**config.mk**
```make
export PLATFORM = asap7
export DESIGN_NAME = change_logger
export DESIGN_NICKNAME = d
export VERILOG_FILES = /design/src/rtl/change_logger_pkg.sv /design/src/rtl/logger_fifo.sv /design/src/rtl/change_logger.sv
export SDC_FILE = /design/constraint.sdc
export NUM_CORES = 1
export LEC_CHECK = 0
export BUFFER_PORTS_ARGS = -buffer_cell BUFx2_ASAP7_75t_R
export CAP_MARGIN = 30
export CORE_ASPECT_RATIO = 1.75
export CORE_MARGIN = 1.2
export CORE_UTILIZATION = 50
export CORNER = TC
export DETAILED_ROUTE_END_ITERATION = 7
export HOLD_SLACK_MARGIN = 8.0
export PLACE_DENSITY = 0.77
export SYNTH_ARGS = -nofsm -noshare
export SYNTH_HDL_FRONTEND = slang
export SYNTH_SLANG_ARGS = --single-unit
```
**constraint.sdc**
```tcl
# times in ps, capacitances in fF
create_clock -name clk -period 670 [get_ports clk]
set_input_delay 134 -clock clk [delete_from_list [all_inputs] [get_ports clk]]
set_output_delay 134 -clock clk [all_outputs]
set_load 10 [all_outputs]
```
**src/rtl/change_logger_pkg.sv**
```systemverilog
// ============================================================================
// change_logger_pkg : shared types and sizing helpers for the change logger
// Revision: 1.0
// ============================================================================
`default_nettype none

package change_logger_pkg;

  localparam int LOG_DATA_W = 4;
  localparam int LOG_TS_W   = 16;
  localparam int LOG_DEPTH  = 8;

  typedef struct packed {
    logic [LOG_DATA_W-1:0] data;
    logic [LOG_TS_W-1:0]   ts;
  } log_entry_t;

  // Binary pointer width: address bits plus one wrap bit.
  function automatic int ptr_w(input int depth);
    return $clog2(depth) + 1;
  endfunction

  localparam int LOG_PTR_W = ptr_w(LOG_DEPTH);

endpackage

`default_nettype wire

```
**src/rtl/logger_fifo.sv**
```systemverilog
// ============================================================================
// logger_fifo : synchronous FIFO of log entries, head presented combinationally
// Revision: 1.0
// ============================================================================
`default_nettype none

module logger_fifo
  import change_logger_pkg::*;
#(
  parameter type ENTRY_T = log_entry_t,
  parameter int  DEPTH   = LOG_DEPTH,
  localparam int PTR_W   = ptr_w(DEPTH)
) (
  input  logic             clk,
  input  logic             rst,
  input  logic             push,
  input  logic             pop,
  input  ENTRY_T           din,
  output ENTRY_T           dout,
  output logic             full,
  output logic             empty,
  output logic [PTR_W-1:0] count
);

  localparam int AW = PTR_W - 1;

  ENTRY_T           r_mem [DEPTH];
  logic [PTR_W-1:0] r_wr_ptr;
  logic [PTR_W-1:0] r_rd_ptr;
  logic [PTR_W-1:0] w_count;
  logic             w_pop;
  logic             w_push;

  assign w_count = r_wr_ptr - r_rd_ptr;
  assign empty   = (w_count == '0);
  assign full    = (w_count == PTR_W'(DEPTH));
  assign count   = w_count;

  // A pop on the same edge frees a slot, so a push into a full FIFO still lands.
  assign w_pop  = pop && !empty;
  assign w_push = push && (!full || w_pop);

  always_ff @(posedge clk or negedge rst) begin
    if (!rst) begin
      r_wr_ptr <= '0;
      r_rd_ptr <= '0;
    end else begin
      if (w_push) r_wr_ptr <= r_wr_ptr + 1'b1;
      if (w_pop)  r_rd_ptr <= r_rd_ptr + 1'b1;
    end
  end

  always_ff @(posedge clk) begin
    if (w_push) r_mem[r_wr_ptr[AW-1:0]] <= din;
  end

  assign dout = empty ? '0 : r_mem[r_rd_ptr[AW-1:0]];

endmodule

`default_nettype wire

```
**src/rtl/change_logger.sv**
```systemverilog
// ============================================================================
// change_logger : logs first value and every change of a sampled signal with a
// cycle timestamp. Optional input synchronizer: CHANGE_LOGGER_SYNC_EN.
// Revision: 1.0
// ============================================================================
`default_nettype none

module change_logger
  import change_logger_pkg::*;
#(
  parameter int DATA_W = LOG_DATA_W,
  parameter int TS_W   = LOG_TS_W,
  parameter int DEPTH  = LOG_DEPTH
) (
  input  logic                     clk,
  input  logic                     rst,
  input  logic                     en,
  input  logic [DATA_W-1:0]        sample_in,
  output logic                     rd_valid,
  input  logic                     rd_ready,
  output logic [DATA_W-1:0]        rd_data,
  output logic [TS_W-1:0]          rd_ts,
  output logic [$clog2(DEPTH):0]   count,
  output logic                     overflow,
  input  logic                     clr_ovf
);

  typedef struct packed {
    logic [DATA_W-1:0] data;
    logic [TS_W-1:0]   ts;
  } entry_t;

  logic [TS_W-1:0]   r_ts;
  logic [DATA_W-1:0] r_prev;
  logic              r_armed;
  logic              r_overflow;
  logic [DATA_W-1:0] w_sample;
  logic              w_event;
  logic              w_pop;
  logic              w_drop;
  logic              w_full;
  logic              w_empty;
  entry_t            w_din;
  entry_t            w_head;

`ifdef CHANGE_LOGGER_SYNC_EN
  logic [DATA_W-1:0] r_sync1;
  logic [DATA_W-1:0] r_sync2;

  always_ff @(posedge clk or negedge rst) begin
    if (!rst) begin
      r_sync1 <= '0;
      r_sync2 <= '0;
    end else begin
      r_sync1 <= sample_in;
      r_sync2 <= r_sync1;
    end
  end

  assign w_sample = r_sync2;
`else
  assign w_sample = sample_in;
`endif

  assign w_event    = en && (!r_armed || (w_sample != r_prev));
  assign w_pop      = rd_valid && rd_ready;
  assign w_drop     = w_event && w_full && !w_pop;
  assign w_din.data = w_sample;
  assign w_din.ts   = r_ts;

  always_ff @(posedge clk or negedge rst) begin
    if (!rst) begin
      r_ts       <= '0;
      r_prev     <= '0;
      r_armed    <= 1'b0;
      r_overflow <= 1'b0;
    end else begin
      if (en) r_ts <= r_ts + 1'b1;
      // Dropping re-enable arms forces the first enabled cycle to log.
      if (!en)          r_armed <= 1'b0;
      else if (w_event) r_armed <= 1'b1;
      if (w_event) r_prev <= w_sample;
      if (w_drop)       r_overflow <= 1'b1;
      else if (clr_ovf) r_overflow <= 1'b0;
    end
  end

  logger_fifo #(
    .ENTRY_T (entry_t),
    .DEPTH   (DEPTH)
  ) u_fifo (
    .clk   (clk),
    .rst   (rst),
    .push  (w_event),
    .pop   (w_pop),
    .din   (w_din),
    .dout  (w_head),
    .full  (w_full),
    .empty (w_empty),
    .count (count)
  );

  assign rd_valid = !w_empty;
  assign rd_data  = w_head.data;
  assign rd_ts    = w_head.ts;
  assign overflow = r_overflow;

endmodule

`default_nettype wire

```
==> run_results.csv <==
group,metric,value,unit
place,pre_cts_ws,109,ps
worst_setup_path,reg2regPathDepth,9,
synth,netlist_instances,1051,
cts,cts-htree-levels,4,
worst_setup_path,crit_arrival,566,ps
synth,netlist_area,138,µm²
synth,post-synth-top-count-cell,"AND4x1",
power_and_ir_drop,power_per_cell_area,15400,nW/µm²
floorplanning,die_w,15.0,µm
global_routing,grt_pass1_vias,8647,
cts,post-cts-setup-buffer-count,0,
layout,multi_input_area,68.2,µm²
synth,synth_warnings,1,
place,numPlacedInstances,1166,
global_routing,grt_max_degree,164,
routing,firstDrtPassIters,4,
routing,wire_per_inst,2.58,µm
routing,vias,9719,
sta,clock_skew,9.27,ps
layout,synthToLayoutAreaGrowth,7.09,%
flow_run,cap_violations,0,
worst_setup_path,cp-startpoint,"u_fifo.r_rd_ptr[0]$_DFFE_PN0P_",
cts,tritoncts,"built",
synth,ys.flop_type,"DFFHQNx1",
sta,tightestPinTransition,492,ps
synth,synthXorXnorAreaFrac,2.66,%
floorplanning,design.core.area,271,µm²
layout,fillers,1338,
routing,routed_wl,3090,µm
floorplanning,fp-row-count,80,
power_and_ir_drop,p_leak,115,nW
synth,ys_top_cells_by_area,"DFFHQNx1, AND4x1, AOI21x1, DFFASRHQNx1, OA211x2",
cts,numCtsBuffers,17,
place,hpwlAfterDp,1830,µm
synth,synth_compound_area_share,21.1,%
worst_setup_path,crit_type,"flip-flop to output port",
power_and_ir_drop,ir_worst_vdd,7.30,mV
worst_setup_path,crit_path_end,"rd_ts[14]",
global_routing,grt_remaining_overflow,0,
worst_setup_path,reg2reg_from,"u_fifo.r_wr_ptr[1]$_DFFE_PN0P_",
sta,period_needed,700,ps
layout,nNetsFinal,1036,
synth,yosysTopAreaCellShare,33.7,%
synth,yosys.area.top_type,"DFFHQNx1",
routing,drt_iter0_drc,200,
synth,synthArstFlopShare,15.8,%
synth,synth_comb_area_leader,"simple AND/OR/NAND/NOR gates",
routing,drc_errors,0,
sta,worst_slack,-30.3,ps
routing,dr_wl_m3,1700,µm
worst_setup_path,crit_fanout,162,
routing,m4_length,277,µm
place,routabilityCongestion,0.548,
floorplanning,die_y,24.4,µm
layout,drive_gt1_share,21.9,%
global_routing,grt_pass1_wl,4710,µm
cts,clock_path_buffers,2,
run_status,status,"finished with violations",
layout,final_cells,1198,
worst_setup_path,reg2reg_slack,126,ps
sta,tns,-160,ps
synth,yosys-top-cells-count,"AND4x1, DFFHQNx1, AOI21x1",
routing,ant_nets,0,
floorplanning,die-area,366,µm²
synth,yosys.area_share.simple,23.9,%
sta,hold_viol,0,
layout,diodes,0,
worst_setup_path,worstPathRequired,536,ps
worst_setup_path,regToRegEndpoint,"u_fifo.r_mem[1][5]$_DFFE_PP_",
synth,synth_cell_type_count,29,
synth,synthAdderAreaFrac,0.295,%
place,io_buffers,34,
cts,hold_buffers,0,
synth,seq_area_frac_synth,41.9,%
synth,synth.avg_cell_area,0.132,µm²
cts,clkSlewWorstSetupHoldPaths,14,ps
worst_setup_path,end_kind,"output port",
run_status,violations,"max-slew violations, negative setup slack",
sta,worst_hold_slack,52.8,ps
sta,rsz0062_at_grt,"false",
layout,seq_area,58.0,µm²
sta,final.period_utilization,105,%
floorplanning,initial_core_util,51.2,%
cts,clock-sinks,190,
routing,viasPerCell,8.11,
sta,finalMaxSlewViolations,137,
worst_setup_path,worstSetupStartpointType,"flip-flop",
cts,cts-root-buf,"BUFx8",
sta,clock.fmax,1430,MHz
global_routing,grt.total_usage,10.3,%
sta,finalSetupViolCount,9,
synth,ys_ff_latch,190,
routing,wl_m2,1050,µm
hold_path,hold_class,"flip-flop to flip-flop",
floorplanning,io_pins,35,
cts,clock_latency,82,ps
sta,slew_headroom,-53.7,%
cts,post_cts_resized,0,
[where the power goes]
part	total, mW	internal, mW	switching (mW)
logic	1.20	0.470	0.728
clock network	0.350	0.212	0.138
registers	0.744	0.603	0.141
total	2.29	1.28	1.01
[metrics by stage]
stage	area (µm²)	util [%]	power, mW
floorplan	142	-	1.81
global placement	141	52.1	1.93
detailed placement	141	52.1	1.94
CTS	148	54.8	2.28
global route	148	54.8	2.34
finish	148	54.8	2.29
[sequential cells by signal, indices dropped and copies added, names as in the netlist]
| name | count |
|---|---|
| overflow | 1 |
| r_armed | 1 |
| r_prev | 4 |
| r_ts | 16 |
| u_fifo.r_mem | 160 |
| u_fifo.r_rd_ptr | 4 |
| u_fifo.r_wr_ptr | 4 |
[worst max-delay path, cell delays in order (launching register included)]
cell and delay [ps]:
DFFASRHQNx1 76, BUFx10 47, OA211x2 109, OR3x1 40, AND3x4 28, BUFx2 36
[cells in the final DEF (no fill, tap or decap), types with 2 or more instances in the layout]
cell type / count
AND4x1: 161
DFFHQNx1: 160
AOI21x1: 131
INVx1: 102
NAND2x1: 84
OA211x2: 80
OR3x1: 45
BUFx2: 36
AO21x1: 35
DFFASRHQNx1: 30
TIEHIx1: 30
XOR2x2: 16
BUFx16f: 16
BUFx3: 15
AND3x4: 14
OR4x1: 11
AND2x2: 9
XNOR2x2: 7
BUFx10: 7
AND3x2: 5
OA21x2: 5
NOR2x1: 5
OAI21x1: 5
AND3x1: 4
INVx5: 3
OR2x2: 3
OR5x1: 3
INVx2: 2
FAx1: 2
INVx4: 2
BUFx4f: 2
INVx3: 2
[kinds of logic (layout without fill, tap and decap cells)]
family,after synthesis,in the layout
XOR/XNOR,23,23
AND/OR/NAND/NOR,346,346
buffers and inverters,230,188
flip-flops,190,190
adder cells (fa/ha/maj),2,2
other,1,30
AO/OA/AOI/OAI,259,259
[per-layer routing]
layer / GRT usage, % / vias up / share of wire [%]
M1: - / 3612 / -
M5: 2.88 / 0 / 2.2
M2: 21.8 / 5445 / 34
M7: 0 / - / 0
M3: 23.3 / 617 / 55
M6: 0 / 0 / 0
M4: 1.71 / 45 / 9.0
[worst min-delay path by stage]
| stage | slack (ps) | endpoint | from | cells past startpoint |
|---|---|---|---|---|
| finish | 53 | u_fifo.r_mem[1][4]$_DFFE_PP_ | u_fifo.r_mem[1][4]$_DFFE_PP_ | 1 |
| global route | 53 | u_fifo.r_mem[5][12]$_DFFE_PP_ | u_fifo.r_mem[5][12]$_DFFE_PP_ | 1 |
| CTS | 53 | u_fifo.r_mem[5][7]$_DFFE_PP_ | u_fifo.r_mem[5][7]$_DFFE_PP_ | 1 |
| detailed placement | 53 | u_fifo.r_mem[5][7]$_DFFE_PP_ | u_fifo.r_mem[5][7]$_DFFE_PP_ | 1 |
| global placement | 53 | u_fifo.r_mem[5][9]$_DFFE_PP_ | u_fifo.r_mem[5][9]$_DFFE_PP_ | 1 |
| floorplan | 52 | u_fifo.r_mem[3][0]$_DFFE_PP_ | u_fifo.r_mem[3][0]$_DFFE_PP_ | 1 |
[cell type report]
class / instances / share of cell area, %
Timing Repair Buffer: 51 / 2.83
Clock inverter: 6 / 0.354
Multi-Input combinational cell: 630 / 46.0
Inverter: 105 / 3.16
Tie cell: 30 / 0.885
Tap cell: 160 / 3.15
Clock buffer: 26 / 4.52
Sequential cell: 190 / 39.1
(Power assumes the default switching activity.)
